This design was run with modified .lib files in place of the original ASAP7 PDK's. Gate delays, capacitances and power were changed (see the excerpt below), so these are not the results of the original ASAP7. The PDK's .lef, .gds and wire RC files are unchanged.

==> src/rtl/alu_rr_scheduler_if.sv <==
// Request/result bundle for the shared-ALU scheduler: two issue front ends in,
// one tagged result stream out.
interface alu_rr_scheduler_if #(
   parameter int WIDTH = 64
);
   logic                    req0_valid;
   logic                    req0_ready;
   logic [1:0]              req0_op;
   logic signed [WIDTH-1:0] req0_a;
   logic signed [WIDTH-1:0] req0_b;

   logic                    req1_valid;
   logic                    req1_ready;
   logic [1:0]              req1_op;
   logic signed [WIDTH-1:0] req1_a;
   logic signed [WIDTH-1:0] req1_b;

   logic                    res_valid;
   logic                    res_ready;
   logic                    res_id;
   logic signed [WIDTH-1:0] res_data;
   logic                    res_zero;
   logic                    res_ovf;

   modport master (
      output req0_valid, req0_op, req0_a, req0_b,
      output req1_valid, req1_op, req1_a, req1_b,
      output res_ready,
      input  req0_ready, req1_ready,
      input  res_valid, res_id, res_data, res_zero, res_ovf
   );

   modport slave (
      input  req0_valid, req0_op, req0_a, req0_b,
      input  req1_valid, req1_op, req1_a, req1_b,
      input  res_ready,
      output req0_ready, req1_ready,
      output res_valid, res_id, res_data, res_zero, res_ovf
   );
endinterface

==> src/rtl/alu_rr_scheduler.sv <==
// Round-robin scheduler sharing one signed add/sub/and/xor datapath between two
// requesters; each operation runs IDLE (grant) -> EXEC (compute) -> HOLD (result).
module alu_rr_scheduler #(
   parameter int WIDTH = 64
) (
   input logic               clk,
   input logic               rst,
   alu_rr_scheduler_if.slave bus
);

   typedef enum logic [1:0] {
      IDLE = 2'd0,
      EXEC = 2'd1,
      HOLD = 2'd2
   } state_t;

   state_t                  state;
   logic                    last_grant;

   logic [1:0]              op_p0;
   logic signed [WIDTH-1:0] a_p0;
   logic signed [WIDTH-1:0] b_p0;
   logic                    id_p0;
   logic signed [WIDTH-1:0] alu_r_p0;
   logic                    alu_ovf_p0;

   logic                    vld_p1;
   logic                    id_p1;
   logic signed [WIDTH-1:0] data_p1;
   logic                    zero_p1;
   logic                    ovf_p1;

   logic                    in_idle;
   logic                    grant0;
   logic                    grant1;
   logic                    hs0;
   logic                    hs1;

   function automatic logic signed [WIDTH-1:0] alu_calc(
      input logic [1:0]              op,
      input logic signed [WIDTH-1:0] a,
      input logic signed [WIDTH-1:0] b
   );
      case (op)
         2'b00:   alu_calc = a + b;
         2'b01:   alu_calc = a - b;
         2'b10:   alu_calc = a & b;
         default: alu_calc = a ^ b;
      endcase
   endfunction

   // Wrapping add/sub overflows when the result sign breaks from a's sign
   // although the operand signs made that impossible.
   function automatic logic alu_ovf(
      input logic [1:0]              op,
      input logic signed [WIDTH-1:0] a,
      input logic signed [WIDTH-1:0] b,
      input logic signed [WIDTH-1:0] r
   );
      logic sa;
      logic sb;
      logic sr;
      sa = a[WIDTH-1];
      sb = b[WIDTH-1];
      sr = r[WIDTH-1];
      case (op)
         2'b00:   alu_ovf = (sa == sb) && (sr != sa);
         2'b01:   alu_ovf = (sa != sb) && (sr != sa);
         default: alu_ovf = 1'b0;
      endcase
   endfunction

   // A tie goes to whichever requester was not served last.
   assign in_idle = (state == IDLE) && !rst;
   assign grant0  = bus.req0_valid && (!bus.req1_valid || last_grant);
   assign grant1  = bus.req1_valid && (!bus.req0_valid || !last_grant);

   assign bus.req0_ready = in_idle && grant0;
   assign bus.req1_ready = in_idle && grant1;

   assign hs0 = bus.req0_valid && bus.req0_ready;
   assign hs1 = bus.req1_valid && bus.req1_ready;

   // Stage p0: operand capture on handshake
   always_ff @(posedge clk) begin
      if (hs0 || hs1) begin
         op_p0 <= hs1 ? bus.req1_op : bus.req0_op;
         a_p0  <= hs1 ? bus.req1_a  : bus.req0_a;
         b_p0  <= hs1 ? bus.req1_b  : bus.req0_b;
         id_p0 <= hs1;
      end
   end

   assign alu_r_p0   = alu_calc(op_p0, a_p0, b_p0);
   assign alu_ovf_p0 = alu_ovf(op_p0, a_p0, b_p0, alu_r_p0);

   // Stage p1: result registers, owned by the sequencing FSM
   always_ff @(posedge clk) begin
      if (rst) begin
         state      <= IDLE;
         last_grant <= 1'b1;
         vld_p1     <= 1'b0;
         id_p1      <= 1'b0;
         data_p1    <= '0;
         zero_p1    <= 1'b0;
         ovf_p1     <= 1'b0;
      end else begin
         case (state)
            IDLE: begin
               if (hs0 || hs1) begin
                  last_grant <= hs1;
                  state      <= EXEC;
               end
            end
            EXEC: begin
               data_p1 <= alu_r_p0;
               zero_p1 <= (alu_r_p0 == '0);
               ovf_p1  <= alu_ovf_p0;
               id_p1   <= id_p0;
               vld_p1  <= 1'b1;
               state   <= HOLD;
            end
            HOLD: begin
               if (bus.res_ready) begin
                  vld_p1 <= 1'b0;
                  state  <= IDLE;
               end
            end
            default: state <= IDLE;
         endcase
      end
   end

   assign bus.res_valid = vld_p1;
   assign bus.res_id    = id_p1;
   assign bus.res_data  = data_p1;
   assign bus.res_zero  = zero_p1;
   assign bus.res_ovf   = ovf_p1;

endmodule

==> src/flat_wrapper.sv <==
// flat-port wrapper written by rule: the top's interface ports become plain ports
module alu_rr_scheduler_flat 
#(
   parameter int WIDTH = 64
)
  (clk, rst, bus_req0_valid, bus_req0_op, bus_req0_a, bus_req0_b, bus_req1_valid, bus_req1_op, bus_req1_a, bus_req1_b, bus_res_ready, bus_req0_ready, bus_req1_ready, bus_res_valid, bus_res_id, bus_res_data, bus_res_zero, bus_res_ovf);
  alu_rr_scheduler_if #(.WIDTH(WIDTH)) bus_i ();
  input logic clk;
  input logic rst;
  input wire logic [$bits(bus_i.req0_valid)-1:0] bus_req0_valid;
  input wire logic [$bits(bus_i.req0_op)-1:0] bus_req0_op;
  input wire logic [$bits(bus_i.req0_a)-1:0] bus_req0_a;
  input wire logic [$bits(bus_i.req0_b)-1:0] bus_req0_b;
  input wire logic [$bits(bus_i.req1_valid)-1:0] bus_req1_valid;
  input wire logic [$bits(bus_i.req1_op)-1:0] bus_req1_op;
  input wire logic [$bits(bus_i.req1_a)-1:0] bus_req1_a;
  input wire logic [$bits(bus_i.req1_b)-1:0] bus_req1_b;
  input wire logic [$bits(bus_i.res_ready)-1:0] bus_res_ready;
  output wire logic [$bits(bus_i.req0_ready)-1:0] bus_req0_ready;
  output wire logic [$bits(bus_i.req1_ready)-1:0] bus_req1_ready;
  output wire logic [$bits(bus_i.res_valid)-1:0] bus_res_valid;
  output wire logic [$bits(bus_i.res_id)-1:0] bus_res_id;
  output wire logic [$bits(bus_i.res_data)-1:0] bus_res_data;
  output wire logic [$bits(bus_i.res_zero)-1:0] bus_res_zero;
  output wire logic [$bits(bus_i.res_ovf)-1:0] bus_res_ovf;
  assign bus_i.req0_valid = bus_req0_valid;
  assign bus_i.req0_op = bus_req0_op;
  assign bus_i.req0_a = bus_req0_a;
  assign bus_i.req0_b = bus_req0_b;
  assign bus_i.req1_valid = bus_req1_valid;
  assign bus_i.req1_op = bus_req1_op;
  assign bus_i.req1_a = bus_req1_a;
  assign bus_i.req1_b = bus_req1_b;
  assign bus_i.res_ready = bus_res_ready;
  assign bus_req0_ready = bus_i.req0_ready;
  assign bus_req1_ready = bus_i.req1_ready;
  assign bus_res_valid = bus_i.res_valid;
  assign bus_res_id = bus_i.res_id;
  assign bus_res_data = bus_i.res_data;
  assign bus_res_zero = bus_i.res_zero;
  assign bus_res_ovf = bus_i.res_ovf;
  alu_rr_scheduler #(.WIDTH(WIDTH)) u_core (.clk(clk), .rst(rst), .bus(bus_i));
endmodule
==> config.mk <==
export PLATFORM = asap7
export DESIGN_NAME = alu_rr_scheduler_flat
export DESIGN_NICKNAME = d
export VERILOG_FILES = /design/src/rtl/alu_rr_scheduler_if.sv /design/src/rtl/alu_rr_scheduler.sv /design/src/flat_wrapper.sv
export SDC_FILE = /design/constraint.sdc
export NUM_CORES = 1
export LEC_CHECK = 0
export BUFFER_PORTS_ARGS = -buffer_cell BUFx2_ASAP7_75t_R
export CAP_MARGIN = 20
export CORE_ASPECT_RATIO = 0.75
export CORE_MARGIN = 0.75
export CORE_UTILIZATION = 55
export CORNER = TC
export DETAILED_ROUTE_END_ITERATION = 10
export GPL_TIMING_DRIVEN = 0
export PLACE_DENSITY = 0.81
export SYNTH_ARGS = -nofsm -noshare
export SYNTH_HDL_FRONTEND = slang
export SYNTH_SLANG_ARGS = --single-unit
export TC_NLDM_LIB_FILES = /design/modified/asap7sc7p5t_AO_RVT_TT_nldm_211120.lib /design/modified/asap7sc7p5t_INVBUF_RVT_TT_nldm_220122.lib /design/modified/asap7sc7p5t_OA_RVT_TT_nldm_211120.lib /design/modified/asap7sc7p5t_SIMPLE_RVT_TT_nldm_211120.lib /design/modified/asap7sc7p5t_SEQ_RVT_TT_nldm_220123.lib
==> constraint.sdc <==
# times in ps, capacitances in fF
create_clock -name clk -period 1275 [get_ports clk]
set_input_delay 0 -clock clk [delete_from_list [all_inputs] [get_ports clk]]
set_output_delay 0 -clock clk [all_outputs]
set_load 10 [all_outputs]
==> asap7_excerpts/config.mk <==
# Some lines of asap7/config.mk
# A value set with ?= is a default, which the design's own settings replace.
export DONT_USE_CELLS          = *x1p*_ASAP7* *xp*_ASAP7*
export DONT_USE_CELLS          += SDF* ICG*
export IO_PLACER_H             ?= M4
export IO_PLACER_V             ?= M5
export PLACE_DENSITY ?= 0.60
export MIN_ROUTING_LAYER       ?= M2
export MIN_CLK_ROUTING_LAYER   ?= M4
export MAX_ROUTING_LAYER       ?= M7
==> asap7_excerpts/tech.lef <==
# Some lines of asap7/lef/asap7_tech_1x_201209.lef
LAYER M1
  TYPE ROUTING ;
  DIRECTION VERTICAL ;
  PITCH 0.036 ;
  WIDTH 0.018 ;
END M1
LAYER M2
  TYPE ROUTING ;
  DIRECTION HORIZONTAL ;
  WIDTH 0.018 ;
  PITCH 0.045 0.036 ;
END M2
LAYER M3
  TYPE ROUTING ;
  DIRECTION VERTICAL ;
  PITCH 0.036 ;
  WIDTH 0.018 ;
END M3
LAYER M4
  TYPE ROUTING ;
  DIRECTION HORIZONTAL ;
  PITCH 0.048 ;
  WIDTH 0.024 ;
END M4
LAYER M5
  TYPE ROUTING ;
  DIRECTION VERTICAL ;
  PITCH 0.048 ;
  WIDTH 0.024 ;
END M5
LAYER M6
  TYPE ROUTING ;
  DIRECTION HORIZONTAL ;
  PITCH 0.064 ;
  WIDTH 0.032 ;
END M6
LAYER M7
  TYPE ROUTING ;
  DIRECTION VERTICAL ;
  PITCH 0.064 ;
  WIDTH 0.032 ;
  TYPE ROUTING ;
  DIRECTION VERTICAL ;
END M7
# Some lines of asap7/lef/asap7sc7p5t_28_R_1x_220121a.lef
SITE asap7sc7p5t
  CLASS CORE ;
  SIZE 0.054 BY 0.270 ;
END asap7sc7p5t
==> asap7_excerpts/setRC.tcl <==
# Some lines of asap7/setRC.tcl
# Resistance in kohm and capacitance in fF, per um of wire. Final timing uses extracted values instead.
set_layer_rc -layer M2 -resistance 4.62311E-02 -capacitance 1.84542E-01
set_layer_rc -layer M3 -resistance 3.63251E-02 -capacitance 1.53955E-01
set_layer_rc -layer M4 -resistance 2.03083E-02 -capacitance 1.89434E-01
set_layer_rc -layer M5 -resistance 1.93005E-02 -capacitance 1.71593E-01
set_layer_rc -layer M6 -resistance 1.18619E-02 -capacitance 1.76146E-01
set_layer_rc -layer M7 -resistance 1.25311E-02 -capacitance 1.47030E-01
set_wire_rc -signal -resistance 3.23151E-02 -capacitance 1.73323E-01
set_wire_rc -clock -resistance 5.13971E-02 -capacitance 1.44549E-01
==> asap7_excerpts/modified/cells.lib <==
/* modified .lib (not the original values) */
/* Excerpt of the modified library that the flow read. Cells: for some kinds of gate, the type with
   the most total area after synthesis of the first run. It also covers part of the worst setup path
   after synthesis of the first run. Some of that path's arcs have their delay table, with only the
   index points near the path's slews and loads. Of an arc's conditions, only those that set its
   delay on the path are kept. Further tables are examples, with their first few index points only.
   Units and nominal conditions, the same in each file, are given once. Other cells, attributes and
   tables are omitted. */
/* /design/modified/asap7sc7p5t_AO_RVT_TT_nldm_211120.lib (modified) */
library (asap7sc7p5t_AO_RVT_TT_nldm_211120) {
  delay_model : table_lookup;
  capacitive_load_unit (1,ff);
  leakage_power_unit : "1pW";
  time_unit : "1ps";
  voltage_unit : "1V";
  input_threshold_pct_fall : 50;
  input_threshold_pct_rise : 50;
  nom_voltage : 0.7;
  output_threshold_pct_fall : 50;
  output_threshold_pct_rise : 50;
  slew_lower_threshold_pct_fall : 10;
  slew_lower_threshold_pct_rise : 10;
  slew_upper_threshold_pct_fall : 90;
  slew_upper_threshold_pct_rise : 90;
  lu_table_template (delay_template_7x7_x1) {
    variable_1 : input_net_transition;
    variable_2 : total_output_net_capacitance;
  }
  cell (AO21x1_ASAP7_75t_R) {
    area : 0.08748;
    leakage_power () {
      value : 120.12;
    }
    pin (Y) {
      direction : output;
      function : "(A1 * A2) + (B)";
      timing () {
        related_pin : "A2";
        timing_sense : positive_unate;
        timing_type : combinational;
        cell_fall (delay_template_7x7_x1) {
          index_1 ("20, 40");
          index_2 ("0.72, 1.44");
          values ( \
            "32.4407, 36.6271", \
            "39.3038, 43.6699" \
          );
        }
      }
    }
    pin (A1) {
      direction : input;
      capacitance : 0.4337;
      rise_capacitance : 0.4337;
      fall_capacitance : 0.427034;
    }
    pin (A2) {
      direction : input;
      capacitance : 0.444616;
      rise_capacitance : 0.444616;
      fall_capacitance : 0.444296;
    }
    pin (B) {
      direction : input;
      capacitance : 0.445175;
      rise_capacitance : 0.440318;
      fall_capacitance : 0.445175;
    }
  }
}
/* /design/modified/asap7sc7p5t_INVBUF_RVT_TT_nldm_220122.lib (modified) */
library (asap7sc7p5t_INVBUF_RVT_TT_nldm_211120) {
  lu_table_template (delay_template_7x7_x1) {
    variable_1 : input_net_transition;
    variable_2 : total_output_net_capacitance;
  }
  cell (BUFx2_ASAP7_75t_R) {
    area : 0.0729;
    leakage_power () {
      value : 207.368;
    }
    pin (Y) {
      direction : output;
      function : "A";
      timing () {
        related_pin : "A";
        timing_sense : positive_unate;
        timing_type : combinational;
        cell_fall (delay_template_7x7_x1) {
          index_1 ("40, 80, 160");
          index_2 ("1.44, 2.88, 5.76");
          values ( \
            "42.9852, 47.4587, 54.9621", \
            "55.5939, 60.4135, 68.3031", \
            "73.0488, 78.3908, 86.852" \
          );
        }
      }
    }
    pin (A) {
      direction : input;
      capacitance : 0.630449;
      rise_capacitance : 0.630449;
      fall_capacitance : 0.630391;
    }
  }
  cell (INVx1_ASAP7_75t_R) {
    area : 0.04374;
    leakage_power () {
      value : 55.2515;
    }
    pin (Y) {
      direction : output;
      function : "!A";
      timing () {
        related_pin : "A";
        timing_sense : negative_unate;
        timing_type : combinational;
        cell_fall (delay_template_7x7_x1) {
          index_1 ("40, 80");
          index_2 ("2.88, 5.76");
          values ( \
            "31.7123, 45.2132", \
            "42.8236, 60.8138" \
          );
        }
      }
    }
    pin (A) {
      direction : input;
      capacitance : 0.483544;
      rise_capacitance : 0.483544;
      fall_capacitance : 0.483325;
    }
  }
}
/* /design/modified/asap7sc7p5t_OA_RVT_TT_nldm_211120.lib (modified) */
library (asap7sc7p5t_OA_RVT_TT_nldm_211120) {
  lu_table_template (delay_template_7x7_x1) {
    variable_1 : input_net_transition;
    variable_2 : total_output_net_capacitance;
  }
  power_lut_template (power_template_7x7_x1) {
    variable_1 : input_transition_time;
    variable_2 : total_output_net_capacitance;
  }
  cell (OA211x2_ASAP7_75t_R) {
    area : 0.11664;
    leakage_power () {
      value : 202.811;
    }
    pin (Y) {
      direction : output;
      function : "(A1 * B * C) + (A2 * B * C)";
      internal_power () {
        related_pin : "C";
        when : "(!A1 * A2 * B)";
        rise_power (power_template_7x7_x1) {
          index_1 ("5, 10");
          index_2 ("1.44, 2.88, 5.76");
          values ( \
            "0.102173, 0.105529, 0.109817", \
            "0.101102, 0.104534, 0.109117" \
          );
        }
      }
    }
    pin (A1) {
      direction : input;
      capacitance : 0.536901;
      rise_capacitance : 0.531435;
      fall_capacitance : 0.536901;
    }
    pin (A2) {
      direction : input;
      capacitance : 0.568599;
      rise_capacitance : 0.568316;
      fall_capacitance : 0.568599;
    }
    pin (B) {
      direction : input;
      capacitance : 0.433193;
      rise_capacitance : 0.433193;
      fall_capacitance : 0.426304;
    }
    pin (C) {
      direction : input;
      capacitance : 0.444899;
      rise_capacitance : 0.444899;
      fall_capacitance : 0.435442;
    }
  }
  cell (OA21x2_ASAP7_75t_R) {
    area : 0.10206;
    pin (Y) {
      direction : output;
      function : "(A1 * B) + (A2 * B)";
      timing () {
        related_pin : "A2";
        timing_sense : positive_unate;
        timing_type : combinational;
        cell_fall (delay_template_7x7_x1) {
          index_1 ("5, 10, 20, 40");
          index_2 ("1.44, 2.88, 5.76");
          values ( \
            "46.0742, 52.7736, 63.9096", \
            "48.7188, 55.44, 66.5482", \
            "54.831, 61.5496, 72.6862", \
            "66.5071, 73.2645, 84.4482" \
          );
        }
      }
    }
    pin (A1) {
      direction : input;
      capacitance : 0.610152;
      rise_capacitance : 0.601859;
      fall_capacitance : 0.610152;
    }
    pin (A2) {
      direction : input;
      capacitance : 0.64338;
      rise_capacitance : 0.642316;
      fall_capacitance : 0.64338;
    }
    pin (B) {
      direction : input;
      capacitance : 0.629919;
      rise_capacitance : 0.629919;
      fall_capacitance : 0.621622;
    }
  }
}
/* /design/modified/asap7sc7p5t_SIMPLE_RVT_TT_nldm_211120.lib (modified) */
library (asap7sc7p5t_SIMPLE_RVT_TT_nldm_211120) {
  lu_table_template (delay_template_7x7_x1) {
    variable_1 : input_net_transition;
    variable_2 : total_output_net_capacitance;
  }
  power_lut_template (power_template_7x7_x1) {
    variable_1 : input_transition_time;
    variable_2 : total_output_net_capacitance;
  }
  cell (AND4x1_ASAP7_75t_R) {
    area : 0.10206;
    leakage_power () {
      value : 115.16;
    }
    pin (Y) {
      direction : output;
      function : "(A * B * C * D)";
      timing () {
        related_pin : "A";
        timing_sense : positive_unate;
        timing_type : combinational;
        cell_rise (delay_template_7x7_x1) {
          index_1 ("5, 10, 20");
          index_2 ("0.72, 1.44, 2.88");
          values ( \
            "33.8127, 39.1089, 48.071", \
            "35.262, 40.6034, 49.4995", \
            "38.617, 43.9075, 52.8392" \
          );
        }
      }
    }
    pin (A) {
      direction : input;
      capacitance : 0.677867;
      rise_capacitance : 0.676548;
      fall_capacitance : 0.677867;
    }
    pin (B) {
      direction : input;
      capacitance : 0.629874;
      rise_capacitance : 0.629874;
      fall_capacitance : 0.616933;
    }
    pin (C) {
      direction : input;
      capacitance : 0.626207;
      rise_capacitance : 0.626207;
      fall_capacitance : 0.611143;
    }
    pin (D) {
      direction : input;
      capacitance : 0.647268;
      rise_capacitance : 0.647268;
      fall_capacitance : 0.632474;
    }
  }
  cell (MAJx2_ASAP7_75t_R) {
    area : 0.13122;
    leakage_power () {
      value : 159.279;
    }
    pin (Y) {
      direction : output;
      function : "(A * B) + (A * C) + (B * C)";
      timing () {
        related_pin : "B";
        timing_sense : positive_unate;
        timing_type : combinational;
        when : "(A * !C)";
        cell_fall (delay_template_7x7_x1) {
          index_1 ("40, 80");
          index_2 ("1.44, 2.88");
          values ( \
            "63.5364, 69.2382", \
            "79.4756, 85.4863" \
          );
        }
      }
    }
    pin (A) {
      direction : input;
      capacitance : 0.490047;
      rise_capacitance : 0.489748;
      fall_capacitance : 0.490047;
    }
    pin (B) {
      direction : input;
      capacitance : 0.924722;
      rise_capacitance : 0.917391;
      fall_capacitance : 0.924722;
    }
    pin (C) {
      direction : input;
      capacitance : 0.786388;
      rise_capacitance : 0.786388;
      fall_capacitance : 0.785706;
    }
  }
  cell (NAND2x1_ASAP7_75t_R) {
    area : 0.08748;
    leakage_power () {
      value : 153.276;
    }
    pin (Y) {
      direction : output;
      function : "(!A) + (!B)";
    }
    pin (A) {
      direction : input;
      capacitance : 0.92087;
      rise_capacitance : 0.92087;
      fall_capacitance : 0.887193;
    }
    pin (B) {
      direction : input;
      capacitance : 0.921008;
      rise_capacitance : 0.919624;
      fall_capacitance : 0.921008;
    }
  }
  cell (NAND2x2_ASAP7_75t_R) {
    area : 0.1458;
    pin (Y) {
      direction : output;
      function : "(!A) + (!B)";
      timing () {
        related_pin : "B";
        timing_sense : negative_unate;
        timing_type : combinational;
        cell_rise (delay_template_7x7_x1) {
          index_1 ("20, 40, 80");
          index_2 ("1.44, 2.88");
          values ( \
            "26.6326, 33.5002", \
            "35.6109, 44.8399", \
            "48.3666, 61.1776" \
          );
        }
      }
    }
    pin (A) {
      direction : input;
      capacitance : 1.78751;
      rise_capacitance : 1.78751;
      fall_capacitance : 1.71821;
    }
    pin (B) {
      direction : input;
      capacitance : 1.89675;
      rise_capacitance : 1.89547;
      fall_capacitance : 1.89675;
    }
  }
  cell (NOR2x1_ASAP7_75t_R) {
    area : 0.08748;
    leakage_power () {
      value : 132.942;
    }
    pin (Y) {
      direction : output;
      function : "(!A * !B)";
      timing () {
        related_pin : "A";
        timing_sense : negative_unate;
        timing_type : combinational;
        cell_rise (delay_template_7x7_x1) {
          index_1 ("5, 10");
          index_2 ("0.72, 1.44, 2.88");
          values ( \
            "10.8255, 14.098, 20.545", \
            "12.5793, 15.8777, 22.3581" \
          );
        }
      }
    }
    pin (A) {
      direction : input;
      capacitance : 1.09148;
      rise_capacitance : 1.05048;
      fall_capacitance : 1.09148;
    }
    pin (B) {
      direction : input;
      capacitance : 1.10873;
      rise_capacitance : 1.10873;
      fall_capacitance : 1.10603;
    }
  }
  cell (OR3x1_ASAP7_75t_R) {
    area : 0.08748;
    leakage_power () {
      value : 162.998;
    }
    pin (Y) {
      direction : output;
      function : "(A) + (B) + (C)";
    }
    pin (A) {
      direction : input;
      capacitance : 0.621084;
      rise_capacitance : 0.621084;
      fall_capacitance : 0.618883;
    }
    pin (B) {
      direction : input;
      capacitance : 0.580715;
      rise_capacitance : 0.56883;
      fall_capacitance : 0.580715;
    }
    pin (C) {
      direction : input;
      capacitance : 0.581015;
      rise_capacitance : 0.568022;
      fall_capacitance : 0.581015;
    }
  }
  cell (OR5x1_ASAP7_75t_R) {
    area : 0.11664;
    pin (Y) {
      direction : output;
      function : "(A) + (B) + (C) + (D) + (E)";
      timing () {
        related_pin : "E";
        timing_sense : positive_unate;
        timing_type : combinational;
        cell_fall (delay_template_7x7_x1) {
          index_1 ("10, 20");
          index_2 ("0.72, 1.44");
          values ( \
            "67.4686, 74.0239", \
            "70.2015, 76.7643" \
          );
        }
      }
    }
    pin (A) {
      direction : input;
      capacitance : 0.542494;
      rise_capacitance : 0.542494;
      fall_capacitance : 0.541062;
    }
    pin (B) {
      direction : input;
      capacitance : 0.49315;
      rise_capacitance : 0.481064;
      fall_capacitance : 0.49315;
    }
    pin (C) {
      direction : input;
      capacitance : 0.491406;
      rise_capacitance : 0.478973;
      fall_capacitance : 0.491406;
    }
    pin (D) {
      direction : input;
      capacitance : 0.492068;
      rise_capacitance : 0.479893;
      fall_capacitance : 0.492068;
    }
    pin (E) {
      direction : input;
      capacitance : 0.531241;
      rise_capacitance : 0.518184;
      fall_capacitance : 0.531241;
    }
  }
  cell (XNOR2x2_ASAP7_75t_R) {
    area : 0.16038;
    leakage_power () {
      value : 290.941;
    }
    pin (Y) {
      direction : output;
      function : "(A * B) + (!A * !B)";
      timing () {
        related_pin : "B";
        timing_sense : negative_unate;
        timing_type : combinational;
        when : "!A";
        cell_rise (delay_template_7x7_x1) {
          index_1 ("20, 40, 80");
          index_2 ("1.44, 2.88, 5.76");
          values ( \
            "55.6277, 61.2466, 71.4624", \
            "64.0373, 69.651, 79.8626", \
            "75.6604, 81.2867, 91.4331" \
          );
        }
      }
      internal_power () {
        related_pin : "B";
        when : "!A";
        rise_power (power_template_7x7_x1) {
          index_1 ("5, 10");
          index_2 ("1.44, 2.88, 5.76");
          values ( \
            "0.357474, 0.363196, 0.368819", \
            "0.354584, 0.360069, 0.365485" \
          );
        }
      }
    }
    pin (A) {
      direction : input;
      capacitance : 0.933749;
      rise_capacitance : 0.929657;
      fall_capacitance : 0.933749;
    }
    pin (B) {
      direction : input;
      capacitance : 0.902734;
      rise_capacitance : 0.902734;
      fall_capacitance : 0.802339;
    }
  }
}
/* /design/modified/asap7sc7p5t_SEQ_RVT_TT_nldm_220123.lib (modified) */
library (asap7sc7p5t_SEQ_RVT_TT_nldm_220123) {
  lu_table_template (delay_template_7x7) {
    variable_1 : input_net_transition;
    variable_2 : total_output_net_capacitance;
  }
  power_lut_template (passive_power_template_7x1) {
    variable_1 : input_transition_time;
  }
  cell (DFFHQNx1_ASAP7_75t_R) {
    area : 0.2916;
    leakage_power () {
      value : 365.282;
    }
    pin (QN) {
      direction : output;
      function : "IQN";
      timing () {
        related_pin : "CLK";
        timing_sense : non_unate;
        timing_type : rising_edge;
        cell_rise (delay_template_7x7) {
          index_1 ("5, 10");
          index_2 ("1.44, 2.88");
          values ( \
            "72.9795, 84.1698", \
            "75.4205, 86.6132" \
          );
        }
      }
    }
    pin (CLK) {
      direction : input;
      capacitance : 0.365547;
      rise_capacitance : 0.36534;
      fall_capacitance : 0.365547;
      internal_power () {
        when : "(!D * !QN)";
        fall_power (passive_power_template_7x1) {
          index_1 ("5, 10");
          values ( \
            "0.355779, 0.353651" \
          );
        }
      }
    }
    pin (D) {
      direction : input;
      capacitance : 0.430293;
      rise_capacitance : 0.430293;
      fall_capacitance : 0.427894;
    }
    ff (IQN,IQNN) {
      clocked_on : "CLK";
      next_state : "!D";
    }
  }
}
Results with the modified .lib:
== Word-level counts from Yosys, hierarchy flattened ==
Cells that the tools add are included.
Word-level totals
  logic and storage cells: 57
  bits in registers: 202
  output and inout port bits: 70
  input bits: 265
Cells by class
  add/subtract/negate cells: 2
  bitwise operators: 2
  equality and inequality tests: 9
  mux-type cells: 10
  reduce and logical (&&, ||, !) cells: 23
Operator list (count)
  case mux 64 bit (3 select lines): 1
  two-way mux 64 bit: 2
  adder 64 bit: 1
  bitwise AND 64 bit: 1
  zero test 64 bit: 1
  subtractor 64 bit: 1
  bitwise XOR 64 bit: 1
  logical AND 1 bit: 9
  two-way mux 2 bit: 3
  case mux 2 bit (3 select lines): 1
  AND reduction 2 bit: 3
  == test 2 x 1 -> 1 bit, second input constant: 2
  == test 2 bit, second input constant: 2
  zero test 1 bit: 4
  zero test 2 bit: 2
  inequality test 2 bit, second input constant: 2
  case mux 1 bit (2 select lines): 2
  logical OR 1 bit: 3
  inequality test 1 bit: 2
  nonzero test 2 bit: 1
  == test 1 bit: 1
  two-way mux 1 bit: 1

== Logic depth before layout (Yosys ltp) ==
Gate-level depths: netlist of the first run.
  word-level depth: 8
  gate-level depth with buffers: 21
  depth with buffers taken out: 17

== Worst setup path before layout of the first run ==
Ideal clock, no wire load.
  kind: reg-to-reg
  from: reg u_core.op_p0[0]
  to: reg u_core.zero_p1, in the netlist u_core.bus.res_zero
  cell stages (with the launch flop): 19
  data arrival time: 1095.4 ps
  setup slack: 152.8 ps
  clock period less this slack: 1122.2 ps
  required time: 1248.2 ps
  setup time: 26.8 ps
  path through: DFFHQNx1 INVx1 BUFx2 AO21x1 XNOR2x2 FAx1 MAJx2 AO221x1 AO221x1 OA211x2 OAI21x1 XNOR2x2 OA21x2 OR4x1 OR5x1 OR5x1 OR5x1 OR5x1 NAND2x2
On the way
  word-level cells in the longest chain between the ends: 3
  elaborated cells between the ends (all ways): 5
  those cells by class: eq/ne (2); mux (1); reduce/logical (2)
RTL lines
  start: declaration: RTL line alu_rr_scheduler.sv:20  | logic [1:0] op_p0;
  start signal: assignment: RTL line alu_rr_scheduler.sv:87  | op_p0 <= hs1 ? bus.req1_op : bus.req0_op;
  == test 2 bit (tied with other cells): RTL line alu_rr_scheduler.sv:44  | case (op)
  case mux 64 bit (3 select lines) (*): RTL line alu_rr_scheduler.sv:44
  zero test 64 bit (*): RTL line alu_rr_scheduler.sv:117  | zero_p1 <= (alu_r_p0 == '0);
  end signal: assignment: RTL line alu_rr_scheduler.sv:117
  end: declaration: RTL line alu_rr_scheduler.sv:30  | logic zero_p1;
Every way passes the cells marked *; elsewhere a longest branch is shown, timed or not.
A chain may end at the register's enable or synchronous reset.

== Worst setup path after layout of the first run ==
  from: reg u_core.b_p0[4]
  to: reg u_core.zero_p1, in the netlist u_core.bus.res_zero
On the way
  word-level cells in the longest chain between the ends: 3
  elaborated cells between the ends (all ways): 6
  those cells by class: add/sub (2); mux (1); bitwise (2); reduce/logical (1)
RTL lines
  start: declaration: RTL line alu_rr_scheduler.sv:22  | logic signed [WIDTH-1:0] b_p0;
  start signal: assignment: RTL line alu_rr_scheduler.sv:89  | b_p0 <= hs1 ? bus.req1_b : bus.req0_b;
  subtractor 64 bit (tied with other cells): RTL line alu_rr_scheduler.sv:46  | 2'b01: alu_calc = a - b;
  case mux 64 bit (3 select lines) (*): RTL line alu_rr_scheduler.sv:44
  zero test 64 bit (*): RTL line alu_rr_scheduler.sv:117
Marks and branches as above.

== Use of the excerpt's cells after synthesis of the first run ==
Instances and area
  DFFHQNx1: count 202, area 58.903 um^2
  OA211x2: count 261, area 30.443 um^2
  XNOR2x2: count 160, area 25.661 um^2
  NAND2x1: count 252, area 22.045 um^2
  OA21x2: count 206, area 21.024 um^2
  AO21x1: count 182, area 15.921 um^2
  INVx1: count 327, area 14.303 um^2
  BUFx2: count 195, area 14.216 um^2
  AND4x1: count 104, area 10.614 um^2
  OR3x1: count 101, area 8.835 um^2
  MAJx2: count 39, area 5.118 um^2
  NOR2x1: count 58, area 5.074 um^2
  OR5x1: count 19, area 2.216 um^2
  NAND2x2: count 3, area 0.437 um^2
  other types (36): count 715, area 87.509 um^2
  all cells: count 2824, area 322.320 um^2

== Slew, load and delay along the worst setup path after synthesis of the first run ==
Ideal clock, no wire load.
Launch
  kind: reg-to-reg
  clock arrival at the launching flip-flop: 0.0 ps
Arcs
  DFFHQNx1: timing arc CLK->QN, edge in and out rise->rise, slew at the input 0.0 ps, load 2.32 fF, arc delay 77.4 ps
  INVx1: timing arc A->Y, edge in and out rise->fall, slew at the input 45.7 ps, load 4.67 fF, arc delay 42.1 ps
  BUFx2: timing arc A->Y, edge in and out fall->fall, slew at the input 51.2 ps, load 5.24 fF, arc delay 57.3 ps
  AO21x1: timing arc A2->Y, edge in and out fall->fall, slew at the input 32.7 ps, load 1.42 fF, arc delay 41.0 ps
  XNOR2x2: timing arc B->Y, edge in and out fall->rise, slew at the input 22.2 ps, load 1.64 fF, arc delay 57.3 ps
  FAx1: timing arc B->CON, edge in and out rise->fall, slew at the input 23.3 ps, load 1.81 fF, arc delay 45.3 ps
  MAJx2: timing arc B->Y, edge in and out fall->fall, slew at the input 71.2 ps, load 1.16 fF, arc delay 74.8 ps
  AO221x1: timing arc C->Y, edge in and out fall->fall, slew at the input 21.5 ps, load 0.71 fF, arc delay 46.3 ps
  AO221x1: timing arc B1->Y, edge in and out fall->fall, slew at the input 17.4 ps, load 0.43 fF, arc delay 39.8 ps
  OA211x2: timing arc B->Y, edge in and out fall->fall, slew at the input 15.0 ps, load 2.01 fF, arc delay 77.8 ps
  OAI21x1: timing arc A1->Y, edge in and out fall->rise, slew at the input 34.0 ps, load 3.34 fF, arc delay 58.5 ps
  XNOR2x2: timing arc B->Y, edge in and out rise->fall, slew at the input 77.9 ps, load 0.64 fF, arc delay 77.3 ps
  OA21x2: timing arc A2->Y, edge in and out fall->fall, slew at the input 17.0 ps, load 1.19 fF, arc delay 51.8 ps
  OR4x1: timing arc A->Y, edge in and out fall->fall, slew at the input 21.3 ps, load 0.53 fF, arc delay 49.6 ps
  OR5x1: timing arc E->Y, edge in and out fall->fall, slew at the input 18.5 ps, load 0.49 fF, arc delay 67.7 ps
  OR5x1: timing arc C->Y, edge in and out fall->fall, slew at the input 21.1 ps, load 0.49 fF, arc delay 65.1 ps
  OR5x1: timing arc C->Y, edge in and out fall->fall, slew at the input 20.9 ps, load 0.49 fF, arc delay 65.1 ps
  OR5x1: timing arc B->Y, edge in and out fall->fall, slew at the input 21.0 ps, load 1.90 fF, arc delay 73.3 ps
  NAND2x2: timing arc B->Y, edge in and out fall->rise, slew at the input 36.1 ps, load 0.43 fF, arc delay 27.7 ps
At the end point
  data arrival time: 1095.4 ps
  required time: 1248.2 ps
  setup slack: 152.8 ps

Results with the modified .lib:
==> impl_metrics.prom, run 1 <==
# TYPE chip_impl_metric gauge
chip_impl_info{name="ys.flop_type",value="DFFHQNx1_ASAP7_75t_R"} 1
chip_impl_info{name="yosysTopAreaCell",value="DFFHQNx1_ASAP7_75t_R"} 1
chip_impl_metric{name="clock_latency",unit="ps"} 125
chip_impl_metric{name="vdd_drop_max",unit="uV"} 1570
chip_impl_info{name="endpoint_kind",value="flip-flop"} 1
chip_impl_metric{name="dr.pass1.iters",unit=""} 5
chip_impl_metric{name="yosysUniqueCellTypes",unit=""} 50
chip_impl_info{name="rsz0062_at_grt",value="false"} 1
chip_impl_metric{name="m2_length",unit="mm"} 3.50
chip_impl_metric{name="clock_tree.htree_level_count",unit=""} 1
chip_impl_info{name="critical_path.cell_chain",value="AND5x2, NAND3x1, OA21x2, BUFx3, XNOR2x1, XNOR2x2, OA222x2, OA31x2, OAI21x1, AO21x1, AO21x1, AO21x2, AO21x1, AO221x1, OA33x2, OR5x1, NAND2x2"} 1
chip_impl_metric{name="final_max_slew_viols",unit=""} 0
chip_impl_metric{name="post-cts-setup-buffers",unit=""} 0
chip_impl_metric{name="worst-path-max-fanout",unit=""} 9
chip_impl_metric{name="grtUsageTotal",unit=""} 0.203
chip_impl_metric{name="crit_arrival",unit="ps"} 1365
chip_impl_metric{name="synth_area",unit="um2"} 322
chip_impl_metric{name="report.final.hold_viol_count",unit=""} 0
chip_impl_metric{name="slew_headroom",unit=""} 0.507
chip_impl_metric{name="effective_utilization_at_floorplan",unit=""} 0.555
chip_impl_metric{name="crit_required",unit="ps"} 1377
chip_impl_metric{name="layout-drive-gt1-share",unit=""} 0.553
chip_impl_metric{name="path_clk_slew",unit="ps"} 28
chip_impl_metric{name="first_iter_violations",unit=""} 979
chip_impl_metric{name="fp.dieW",unit="um"} 29.5
chip_impl_metric{name="synth_seq_area_share",unit=""} 0.183
chip_impl_metric{name="final_antenna_net_count",unit=""} 0
chip_impl_metric{name="post_cts.resized_instances",unit=""} 0
chip_impl_metric{name="filler_cell_count",unit=""} 2752
chip_impl_metric{name="detailed_place_hpwl",unit="mm"} 8.75
chip_impl_metric{name="synth_nets",unit=""} 3090
chip_impl_metric{name="antenna_cells",unit=""} 0
chip_impl_info{name="critical-path-top-cell-by-count",value="AO21x1_ASAP7_75t_R"} 1
chip_impl_metric{name="syn_inst",unit=""} 2824
chip_impl_metric{name="r2r_setup_slack",unit="ps"} 11
chip_impl_info{name="cts_tree",value="built"} 1
chip_impl_metric{name="grt.overflow.total",unit=""} 0
chip_impl_metric{name="portBuffers",unit=""} 334
chip_impl_metric{name="async_flop_share",unit=""} 0
chip_impl_metric{name="area_delta_synth_final",unit="%"} 22.4
chip_impl_metric{name="gp_congestion",unit=""} 0.675
chip_impl_metric{name="worst_pin_slew",unit="ps"} 158
chip_impl_metric{name="fp-row-count",unit=""} 77
chip_impl_metric{name="power_switching_share",unit=""} 0.551
chip_impl_metric{name="placeableCoreArea",unit="um2"} 580
chip_impl_metric{name="drt_drc_violations_left",unit=""} 0
chip_impl_metric{name="dp.cells",unit=""} 3351
chip_impl_metric{name="tritoncts_sinks",unit=""} 202
chip_impl_metric{name="share_comb_of_total_power",unit=""} 0.818
chip_impl_metric{name="clock_skew",unit="ps"} 11.4
chip_impl_metric{name="boundaryPins",unit=""} 335
chip_impl_metric{name="max_freq",unit="MHz"} 791
chip_impl_metric{name="final_nets",unit=""} 3965
chip_impl_metric{name="clkPwrFrac",unit=""} 0.057
chip_impl_metric{name="synth.top_cell.area_share",unit=""} 0.183
chip_impl_metric{name="detailroute.wirelength.m4",unit="mm"} 2.46
chip_impl_metric{name="ys.warnings.count",unit=""} 1
chip_impl_metric{name="ys_ff_latch",unit=""} 202
chip_impl_metric{name="fin_tns_setup",unit="ps"} 0
chip_impl_metric{name="final-instance-count-excl-fill",unit=""} 3896
chip_impl_metric{name="die_y_extent",unit="um"} 22.5
chip_impl_metric{name="global_route_wire_length_before_repair",unit="mm"} 16.7
chip_impl_metric{name="routed_via_density",unit=""} 8.57
chip_impl_metric{name="grt_pass1_vias",unit=""} 29541
chip_impl_metric{name="p_int",unit="mW"} 0.835
chip_impl_metric{name="number_of_max_cap_violations",unit=""} 0
chip_impl_info{name="setup.worst_path.class",value="reg -> reg"} 1
chip_impl_info{name="result_of_the_run",value="finished, final reports clean"} 1
chip_impl_metric{name="min_period",unit="ps"} 1264
chip_impl_metric{name="cts-buffers-inserted",unit=""} 11
chip_impl_metric{name="drt_wl_total",unit="mm"} 11.6
chip_impl_metric{name="routed_wire_length_per_instance",unit="um"} 2.99
chip_impl_info{name="ctsRootBufferMaster",value="BUFx8_ASAP7_75t_R"} 1
chip_impl_metric{name="ctsLongestPathBuffers",unit=""} 3
chip_impl_metric{name="avg_cell_area_syn",unit="um2"} 0.114
chip_impl_metric{name="switchingPower",unit="mW"} 1.02
chip_impl_metric{name="routed-via-count",unit=""} 33395
chip_impl_metric{name="max_stage_delay",unit="ps"} 116
chip_impl_metric{name="power.leakage",unit="nW"} 448
chip_impl_metric{name="pwr_density_cell",unit="nW/um2"} 4710
chip_impl_info{name="worst_path_max_delay_cell",value="DFFHQNx1_ASAP7_75t_R"} 1
chip_impl_metric{name="period_share",unit=""} 0.991
chip_impl_metric{name="setup_violations",unit=""} 0
chip_impl_info{name="synthTopCellsByArea",value="DFFHQNx1_ASAP7_75t_R (18%), OA211x2_ASAP7_75t_R (9.4%), XNOR2x2_ASAP7_75t_R (8.0%)"} 1
chip_impl_info{name="hp-class",value="in -> reg"} 1
chip_impl_metric{name="grt_max_degree",unit=""} 30
chip_impl_metric{name="pwr-share-seq",unit=""} 0.125
chip_impl_metric{name="m3_length",unit="mm"} 5.10
chip_impl_info{name="critical_path.startpoint_type",value="flip-flop"} 1
chip_impl_metric{name="floorplan.die_area",unit="um2"} 662
==> registers in the layout, summed over array words and instances (netlist names) <==
signal / flops
u_core.bus.res_zero: 1
u_core.bus.res_valid: 1
u_core.last_grant: 1
u_core.id_p0: 1
u_core.bus.res_ovf: 1
u_core.state: 2
u_core.op_p0: 2
u_core.bus.res_id: 1
u_core.bus.res_data: 64
u_core.b_p0: 64
u_core.a_p0: 64
==> cells in the final DEF (no fill, tap or decap), types with 7 or more instances in the layout <==
master	Yosys	final
AND2x2_ASAP7_75t_R	113	113
AND3x1_ASAP7_75t_R	105	105
AND4x1_ASAP7_75t_R	104	104
AND5x1_ASAP7_75t_R	30	30
AO211x2_ASAP7_75t_R	11	11
AO21x1_ASAP7_75t_R	182	182
AO221x1_ASAP7_75t_R	21	21
AO22x1_ASAP7_75t_R	8	8
AO32x1_ASAP7_75t_R	17	17
AOI211x1_ASAP7_75t_R	25	25
AOI21x1_ASAP7_75t_R	48	48
BUFx16f_ASAP7_75t_R	0	8
BUFx2_ASAP7_75t_R	195	1057
BUFx3_ASAP7_75t_R	16	16
DFFHQNx1_ASAP7_75t_R	202	202
INVx1_ASAP7_75t_R	327	328
MAJx2_ASAP7_75t_R	39	39
NAND2x1_ASAP7_75t_R	252	252
NAND3x1_ASAP7_75t_R	16	16
NOR2x1_ASAP7_75t_R	58	58
NOR3x1_ASAP7_75t_R	18	18
OA211x2_ASAP7_75t_R	261	261
OA21x2_ASAP7_75t_R	206	206
OA31x2_ASAP7_75t_R	20	20
OAI21x1_ASAP7_75t_R	57	57
OAI22x1_ASAP7_75t_R	7	7
OR2x2_ASAP7_75t_R	46	46
OR3x1_ASAP7_75t_R	101	101
OR4x1_ASAP7_75t_R	45	45
OR5x1_ASAP7_75t_R	19	19
XNOR2x2_ASAP7_75t_R	160	160
XOR2x2_ASAP7_75t_R	60	60
==> synthesized netlist by cell type (all sizes together), types with 48 or more instances <==
| cell type | number |
|---|---|
| XOR2 | 60 |
| OA211 | 261 |
| OR3 | 101 |
| DFFHQN | 202 |
| NAND2 | 255 |
| AND3 | 106 |
| AOI21 | 48 |
| AO21 | 183 |
| XNOR2 | 163 |
| NOR2 | 58 |
| BUF | 217 |
| AND2 | 113 |
| OAI21 | 57 |
| OA21 | 206 |
| INV | 327 |
| AND4 | 108 |
==> power groups by stage <==
stage | registers [mW] | logic, mW | clock network, mW
3_5_place_dp | 0.234 | 1.41 | 0
2_1_floorplan | 0.218 | 1.19 | 0
5_1_grt | 0.234 | 1.55 | 0.110
6_report | 0.233 | 1.52 | 0.105
3_3_place_gp | 0.233 | 1.39 | 0
4_1_cts | 0.229 | 1.47 | 0.104
==> critical path: cells and delay by family, from the launching register on <==
family | cells | cell delay, ps
buffers and inverters | 1 | 46
AO/OA/AOI/OAI | 10 | 651
AND/OR/NAND/NOR | 4 | 260
flip-flops | 1 | 116
XOR/XNOR | 2 | 160
==> metrics by stage <==
stage          power (mW)  utilization  area (um2)  setup WS (ps)  hold slack [ps]
3_3_place_gp         1.62        0.607         352           65.1             37.2
2_1_floorplan        1.40            -         322            153            -7.59
5_1_grt              1.90        0.680         394          0.929             3.60
6_report             1.86        0.680         394           11.4             9.01
3_5_place_dp         1.65        0.607         352           50.9             37.0
4_1_cts              1.80        0.680         394           42.0            0.809
==> kinds of logic after synthesis <==
kind of cell | synth area share
simple gates | 0.272
compound gates | 0.323
buf+inv | 0.0952
xor+xnor | 0.111
flops | 0.183
fa+ha+maj | 0.0165
==> worst paths after layout <==
check	startpoint	to	cells after the start
worst min-delay path	bus_req1_op[1]	u_core.op_p0[1]	5
worst min register to register	u_core.bus.res_data[1]	u_core.bus.res_data[1]	1
worst max-delay path	u_core.b_p0[4]	u_core.bus.res_zero	17
worst max register to register	u_core.b_p0[4]	u_core.bus.res_zero	17
==> area by class of cell <==
type	instances	area, um2	area share
Sequential cell	202	58.9	0.149
Tap cell	193	5.63	0.0143
Clock inverter	4	0.365	0.000924
Clock buffer	13	3.32	0.00843
Buffer	217	16.4	0.0415
Inverter	327	14.3	0.0363
Multi-Input combinational cell	2078	233	0.590
Timing Repair Buffer	862	62.8	0.159
==> metal layers <==
metal	track usage	share of wire
M4	0.121	0.21
M6	0.0113	0.0089
M5	0.0445	0.042
M2	0.441	0.30
M7	0	0
M3	0.384	0.44
==> repair_timing <==
item / in CTS / in global routing
hold buffers: 527 / 1
setup endpoints to repair: 0 / 0
hold endpoints to repair: 135 / 1
No activity file was read; power rests on OpenSTA's default activity.
==> inputs of run 2 (changes only) <==
- CORE_UTILIZATION: 55 -> 42
- PLACE_DENSITY: 0.81 -> 0.66
- clock period: 1275 -> 1320 ps (I/O delays scaled with it)
Results with the modified .lib:
==> run 2 against run 1 <==
Against the previous run: first-iteration DRC count fell by 9.1%; clock skew rose by 4.5 ps; routed wire length rose by 0.16%; critical path depth did not move; die area rose by 29%; critical path type unchanged; sequential power fell by 3%; worst setup slack improved by 52 ps; sequential share of layout area fell by 0.083 points.
==> impl_metrics.prom, run 2 (synthesis results as in run 1) <==
# TYPE chip_impl_metric gauge
chip_impl_info{name="result_of_the_run",value="finished, final reports clean"} 1
chip_impl_metric{name="layout-drive-gt1-share",unit=""} 0.553
chip_impl_metric{name="grt_pass1_vias",unit=""} 27044
chip_impl_metric{name="period_share",unit=""} 0.952
chip_impl_metric{name="die_y_extent",unit="um"} 25.5
chip_impl_metric{name="clock_skew",unit="ps"} 15.9
chip_impl_info{name="rsz0062_at_grt",value="false"} 1
chip_impl_info{name="critical_path.cell_chain",value="AND5x2, NAND3x1, OA21x2, BUFx3, XNOR2x1, XNOR2x2, OA222x2, OA31x2, OAI21x1, AO21x1, AO21x1, AO21x2, AO21x1, AO221x1, OA33x2, OR5x1, NAND2x2"} 1
chip_impl_metric{name="pwr_density_cell",unit="nW/um2"} 4550
chip_impl_metric{name="dr.pass1.iters",unit=""} 4
chip_impl_metric{name="final_max_slew_viols",unit=""} 0
chip_impl_metric{name="drt_wl_total",unit="mm"} 11.7
chip_impl_metric{name="crit_arrival",unit="ps"} 1359
chip_impl_metric{name="drt_drc_violations_left",unit=""} 0
chip_impl_metric{name="m2_length",unit="mm"} 4.48
chip_impl_metric{name="finalPower",unit="mW"} 1.80
chip_impl_metric{name="crit_required",unit="ps"} 1423
chip_impl_metric{name="slew_headroom",unit=""} 0.485
chip_impl_metric{name="grtUsageTotal",unit=""} 0.158
chip_impl_metric{name="ctsLongestPathBuffers",unit=""} 3
chip_impl_info{name="mostFrequentLayoutCell",value="BUFx2_ASAP7_75t_R"} 1
chip_impl_metric{name="number_of_max_cap_violations",unit=""} 0
chip_impl_metric{name="area_delta_synth_final",unit="%"} 23.1
chip_impl_metric{name="first_iter_violations",unit=""} 890
chip_impl_metric{name="placeableCoreArea",unit="um2"} 760
chip_impl_metric{name="routed_via_density",unit=""} 8.13
chip_impl_metric{name="cts-buffers-inserted",unit=""} 12
chip_impl_info{name="worst_path_max_delay_cell",value="DFFHQNx1_ASAP7_75t_R"} 1
chip_impl_info{name="hp-class",value="in -> reg"} 1
chip_impl_metric{name="clock_latency",unit="ps"} 134
chip_impl_metric{name="min_period",unit="ps"} 1257
chip_impl_metric{name="fin_tns_setup",unit="ps"} 0
chip_impl_metric{name="global_route_wire_length_before_repair",unit="mm"} 16.3
chip_impl_metric{name="worstHoldPathCells",unit=""} 5
chip_impl_metric{name="antenna_cells",unit=""} 0
chip_impl_info{name="cts_tree",value="built"} 1
chip_impl_metric{name="fp-row-count",unit=""} 88
chip_impl_metric{name="final_nets",unit=""} 3966
chip_impl_metric{name="final_antenna_net_count",unit=""} 0
chip_impl_metric{name="worstRegToRegCells",unit=""} 17
chip_impl_metric{name="portBuffers",unit=""} 334
chip_impl_metric{name="report.final.hold_viol_count",unit=""} 0
chip_impl_info{name="ctsRootBufferMaster",value="BUFx8_ASAP7_75t_R"} 1
chip_impl_metric{name="worst-path-max-fanout",unit=""} 9
chip_impl_info{name="critical-path-top-cell-by-count",value="AO21x1_ASAP7_75t_R"} 1
chip_impl_metric{name="max_stage_delay",unit="ps"} 117
chip_impl_metric{name="effective_utilization_at_floorplan",unit=""} 0.424
chip_impl_metric{name="detailroute.wirelength.m4",unit="mm"} 2.06
chip_impl_metric{name="worst_pin_slew",unit="ps"} 165
chip_impl_metric{name="detailed_place_hpwl",unit="mm"} 9.28
chip_impl_metric{name="routed-via-count",unit=""} 31908
chip_impl_metric{name="floorplan.die_area",unit="um2"} 854
chip_impl_metric{name="grt_max_degree",unit=""} 29
chip_impl_metric{name="path_clk_slew",unit="ps"} 26
chip_impl_metric{name="setup_violations",unit=""} 0
chip_impl_metric{name="boundaryPins",unit=""} 335
chip_impl_info{name="leading_cell_types_in_the_layout_fill_and_taps_excluded",value="BUFx2_ASAP7_75t_R (1,057), INVx1_ASAP7_75t_R (327), OA211x2_ASAP7_75t_R (261)"} 1
chip_impl_info{name="endpoint_kind",value="flip-flop"} 1
chip_impl_metric{name="m3_length",unit="mm"} 4.72
chip_impl_metric{name="routed_wire_length_per_instance",unit="um"} 2.97
chip_impl_metric{name="clock_tree.htree_level_count",unit=""} 1
chip_impl_metric{name="gp_congestion",unit=""} 0.659
chip_impl_metric{name="tritoncts_sinks",unit=""} 202
chip_impl_metric{name="fp.dieW",unit="um"} 33.5
chip_impl_metric{name="power.leakage",unit="nW"} 450
chip_impl_metric{name="grt.overflow.total",unit=""} 0
chip_impl_info{name="setup.worst_path.class",value="reg -> reg"} 1
chip_impl_metric{name="vdd_drop_max",unit="uV"} 1580
chip_impl_metric{name="max_freq",unit="MHz"} 796
chip_impl_info{name="critical_path.startpoint_type",value="flip-flop"} 1
==> run 2: final timing paths <==
kind	slack [ps]	startpoint	end
worst max-delay path	63	u_core.b_p0[3]	u_core.bus.res_zero
worst min-delay path	5	bus_req1_op[1]	u_core.op_p0[1]
worst max register to register	63	u_core.b_p0[3]	u_core.bus.res_zero
worst min register to register	88	u_core.id_p0	u_core.id_p0
==> run 2: report_power, final <==
part | internal [mW] | switching, mW
combinational | 0.599 | 0.860
sequential | 0.163 | 0.0620
clock | 0.0564 | 0.0629
total | 0.818 | 0.985
==> run 2: critical path, delay by kind of cell (launching register included) <==
kind / cells / cell delay, ps
buf+inv: 1 / 48
compound gates: 10 / 635
flops: 1 / 117
xor+xnor: 2 / 158
simple gates: 4 / 257
==> run 2: stage by stage <==
step                      hold slack, ps  cell area, um2  setup slack, ps   util  cells
after floorplan                    -7.59             322              198      -   2824
after global placement              41.4             353             95.6  0.465   3379
after detailed placement            41.1             353             96.3  0.465   3379
after CTS                          0.971             397             79.3  0.522   3927
after global routing                1.79             397             40.3  0.522   3927
final                               4.53             397             63.3  0.522   3927
==> run 2: timing repair <==
action                    CTS  global route
hold buffers              528             0
hold endpoints to repair  135             0
setup buffers               0             0
gates resized for setup     0             0
==> run 2: metal layers <==
metal	vias to the layer above	track usage
M1	11771	-
M2	16845	0.394
M3	2912	0.269
M4	356	0.0836
M5	22	0.0300
M6	2	0.00148
M7	-	0
==> run 2: cell type report <==
class | instances | area [um2]
Tap cell | 221 | 6.44
Clock buffer | 16 | 4.14
Clock inverter | 4 | 0.933
Multi-Input combinational cell | 2078 | 233
Fill cell | 3997 | 363
Inverter | 327 | 14.3
Sequential cell | 202 | 58.9
Buffer | 217 | 16.4
Timing Repair Buffer | 862 | 62.8
==> inputs of run 3 (changes only) <==
- ABC_AREA: not set -> 1
- CORE_ASPECT_RATIO: 0.75 -> 0.6
- PLACE_DENSITY: 0.66 -> not set
- PLACE_DENSITY_LB_ADDON: not set -> 0.15
Results with the modified .lib:
==> run 3 against run 2 <==
Against the previous run: sequential power is 2% lower; sequential share of layout area is 1.9 points lower; largest cell class unchanged; synthesized cell count is 24% higher; register-to-register slack better by 210 ps.
==> impl_metrics.prom, run 3 <==
# TYPE chip_impl_metric gauge
chip_impl_metric{name="vdd_drop_max",unit="uV"} 1480
chip_impl_metric{name="portBuffers",unit=""} 334
chip_impl_info{name="ys_top_cells_by_count",value="INVx1_ASAP7_75t_R (818), NOR2x1_ASAP7_75t_R (700), AOI21x1_ASAP7_75t_R (632)"} 1
chip_impl_metric{name="synth_seq_area_share",unit=""} 0.164
chip_impl_metric{name="avg_cell_area_syn",unit="um2"} 0.103
chip_impl_info{name="hold_startpoint",value="bus_req0_op[1]"} 1
chip_impl_metric{name="boundaryPins",unit=""} 335
chip_impl_metric{name="number_of_max_cap_violations",unit=""} 0
chip_impl_metric{name="max_freq",unit="MHz"} 951
chip_impl_info{name="synthTopCellsByArea",value="AOI21x1_ASAP7_75t_R (21%), NOR2x1_ASAP7_75t_R (17%), DFFHQNx1_ASAP7_75t_R (16%)"} 1
chip_impl_metric{name="crit_required",unit="ps"} 1434
chip_impl_info{name="mostFrequentLayoutCell",value="BUFx2_ASAP7_75t_R"} 1
chip_impl_info{name="worst_path_max_delay_cell",value="DFFHQNx1_ASAP7_75t_R"} 1
chip_impl_metric{name="routed-via-count",unit=""} 33016
chip_impl_info{name="hp-class",value="in -> reg"} 1
chip_impl_metric{name="tritoncts_sinks",unit=""} 202
chip_impl_metric{name="clock_latency",unit="ps"} 132
chip_impl_metric{name="detailed_place_hpwl",unit="mm"} 9.40
chip_impl_metric{name="clock_skew",unit="ps"} 13.9
chip_impl_metric{name="synth_nets",unit=""} 3760
chip_impl_metric{name="period_share",unit=""} 0.797
chip_impl_info{name="cts_tree",value="built"} 1
chip_impl_metric{name="fin_tns_setup",unit="ps"} 0
chip_impl_metric{name="filler_cell_count",unit=""} 4890
chip_impl_metric{name="power.leakage",unit="nW"} 505
chip_impl_metric{name="gp_congestion",unit=""} 0.612
chip_impl_metric{name="fp-row-count",unit=""} 83
chip_impl_metric{name="worstRegToRegCells",unit=""} 26
chip_impl_info{name="endpoint_kind",value="flip-flop"} 1
chip_impl_metric{name="die_y_extent",unit="um"} 24.1
chip_impl_metric{name="antenna_cells",unit=""} 0
chip_impl_metric{name="fp.dieW",unit="um"} 39.2
chip_impl_metric{name="worstHoldPathCells",unit=""} 6
chip_impl_metric{name="drt_drc_violations_left",unit=""} 0
chip_impl_metric{name="first_iter_violations",unit=""} 400
chip_impl_info{name="critical_path.startpoint_type",value="flip-flop"} 1
chip_impl_metric{name="post-cts-setup-buffers",unit=""} 0
chip_impl_metric{name="clock_tree.htree_level_count",unit=""} 1
chip_impl_metric{name="syn_inst",unit=""} 3494
chip_impl_info{name="yosysTopAreaCell",value="AOI21x1_ASAP7_75t_R"} 1
chip_impl_info{name="synth_most_common_cell",value="INVx1_ASAP7_75t_R"} 1
chip_impl_metric{name="min_period",unit="ps"} 1052
chip_impl_info{name="highest_layer",value="M6"} 1
chip_impl_metric{name="synth.top_cell.area_share",unit=""} 0.205
chip_impl_metric{name="global_route_wire_length_before_repair",unit="mm"} 16.7
chip_impl_info{name="ys.flop_type",value="DFFHQNx1_ASAP7_75t_R"} 1
chip_impl_metric{name="path_clk_slew",unit="ps"} 24
chip_impl_info{name="crit_start",value="u_core.b_p0[20]"} 1
chip_impl_metric{name="grtUsageTotal",unit=""} 0.145
chip_impl_metric{name="crit_arrival",unit="ps"} 1165
chip_impl_metric{name="ys.warnings.count",unit=""} 1
chip_impl_metric{name="async_flop_share",unit=""} 0
chip_impl_metric{name="cts-buffers-inserted",unit=""} 12
chip_impl_metric{name="placed_cell_area",unit="um2"} 389
chip_impl_metric{name="slew_headroom",unit=""} 0.516
chip_impl_metric{name="final-instance-count-excl-fill",unit=""} 4897
chip_impl_info{name="regToRegStartpoint",value="u_core.b_p0[20]"} 1
chip_impl_metric{name="final_max_slew_viols",unit=""} 0
chip_impl_metric{name="worst_pin_slew",unit="ps"} 155
chip_impl_metric{name="ctsLongestPathBuffers",unit=""} 3
chip_impl_metric{name="final_antenna_net_count",unit=""} 0
chip_impl_metric{name="grt_max_degree",unit=""} 29
chip_impl_info{name="critical-path-top-cell-by-count",value="NOR2x1_ASAP7_75t_R"} 1
chip_impl_info{name="setup.worst_path.class",value="reg -> reg"} 1
chip_impl_metric{name="placeableCoreArea",unit="um2"} 845
chip_impl_metric{name="grt_pass1_vias",unit=""} 29046
chip_impl_metric{name="dr.pass1.iters",unit=""} 4
chip_impl_metric{name="detailroute.wirelength.m4",unit="mm"} 1.60
chip_impl_metric{name="report.final.hold_viol_count",unit=""} 0
chip_impl_metric{name="m2_length",unit="mm"} 5.33
chip_impl_metric{name="final_area",unit="um2"} 455
chip_impl_metric{name="pwr_density_cell",unit="nW/um2"} 3620
chip_impl_info{name="result_of_the_run",value="finished, final reports clean"} 1
chip_impl_info{name="leading_cell_types_in_the_layout_fill_and_taps_excluded",value="BUFx2_ASAP7_75t_R (1,296), INVx1_ASAP7_75t_R (818), NOR2x1_ASAP7_75t_R (700)"} 1
chip_impl_info{name="ctsRootBufferMaster",value="BUFx8_ASAP7_75t_R"} 1
chip_impl_metric{name="ys_ff_latch",unit=""} 202
chip_impl_metric{name="yosysUniqueCellTypes",unit=""} 36
chip_impl_metric{name="m3_length",unit="mm"} 4.50
chip_impl_info{name="rsz0062_at_grt",value="false"} 1
chip_impl_metric{name="routed_via_density",unit=""} 6.74
chip_impl_metric{name="dp.cells",unit=""} 4036
chip_impl_metric{name="routed_wire_length_per_instance",unit="um"} 2.37
chip_impl_metric{name="effective_utilization_at_floorplan",unit=""} 0.425
chip_impl_metric{name="grt.overflow.total",unit=""} 0
chip_impl_metric{name="area_delta_synth_final",unit="%"} 26.9
chip_impl_metric{name="worst-path-max-fanout",unit=""} 6
chip_impl_metric{name="synth_area",unit="um2"} 359
chip_impl_metric{name="drt_wl_total",unit="mm"} 11.6
chip_impl_metric{name="setup_violations",unit=""} 0
chip_impl_metric{name="final_nets",unit=""} 4949
chip_impl_metric{name="floorplan.die_area",unit="um2"} 947
chip_impl_metric{name="max_stage_delay",unit="ps"} 119
chip_impl_metric{name="layout-drive-gt1-share",unit=""} 0.412
run 3: worst max-delay path: cells and delay by family (launching register included):
family / cells / cell delay [ps]
flip-flops: 1 / 119
AND/OR/NAND/NOR: 17 / 655
buffers and inverters: 3 / 55
AO/OA/AOI/OAI: 6 / 198
run 3: cell type report:
class / count / area, um2 / share of cell area
well taps: 208 / 6.07 / 0.0133
plain buffers: 159 / 13.7 / 0.0300
inverters: 875 / 39.3 / 0.0863
clock inverters: 3 / 0.452 / 0.000993
clock buffers: 17 / 4.37 / 0.00961
repair buffers: 1175 / 85.7 / 0.188
flip-flops and latches: 202 / 58.9 / 0.129
multi-input cells: 2258 / 247 / 0.542
run 3: per-layer routing:
metal  up-vias  GRT usage
M1       13202          -
M2       17611      0.405
M3        1973      0.235
M4         222     0.0593
M5           8     0.0134
M6           0          0
M7           -          0
run 3: kinds of logic after synthesis:
logic type / count (synthesis) / share of synthesized area
AOI/OAI and AO/OA: 882 / 0.297
xor gates and xnor gates: 10 / 0.00447
adders and majority gates: 62 / 0.0229
buffers and inverters: 1034 / 0.148
DFF: 202 / 0.164
and+or+nand+nor: 1304 / 0.363
run 3: worst paths after layout:
| path | slack (ps) | end |
|---|---|---|
| worst max-delay path | 268 | u_core.bus.res_zero |
| worst min register to register | 97 | u_core.bus.res_data[1] |
| worst max register to register | 268 | u_core.bus.res_zero |
| worst min-delay path | 3 | u_core.op_p0[1] |
run 3: stage by stage:
stage	hold slack [ps]	setup slack (ps)	util	total power [mW]
floorplan	-5.76	428	-	1.23
global placement	33.0	283	0.461	1.43
detailed placement	33.5	280	0.461	1.44
CTS	-24.4	269	0.537	1.64
global route	1.59	217	0.539	1.73
finish	2.93	268	0.539	1.65
run 3: timing repair:
item	4_1_cts	5_1_grt
hold endpoints to repair	136	29
gates resized for setup	0	0
hold buffers	812	29
run 3: power breakdown:
part	total (mW)	internal, mW	switching, mW	leakage (nW)
logic	1.31	0.424	0.883	421
clock network	0.121	0.0584	0.0622	10.9
registers	0.221	0.160	0.0610	73.3
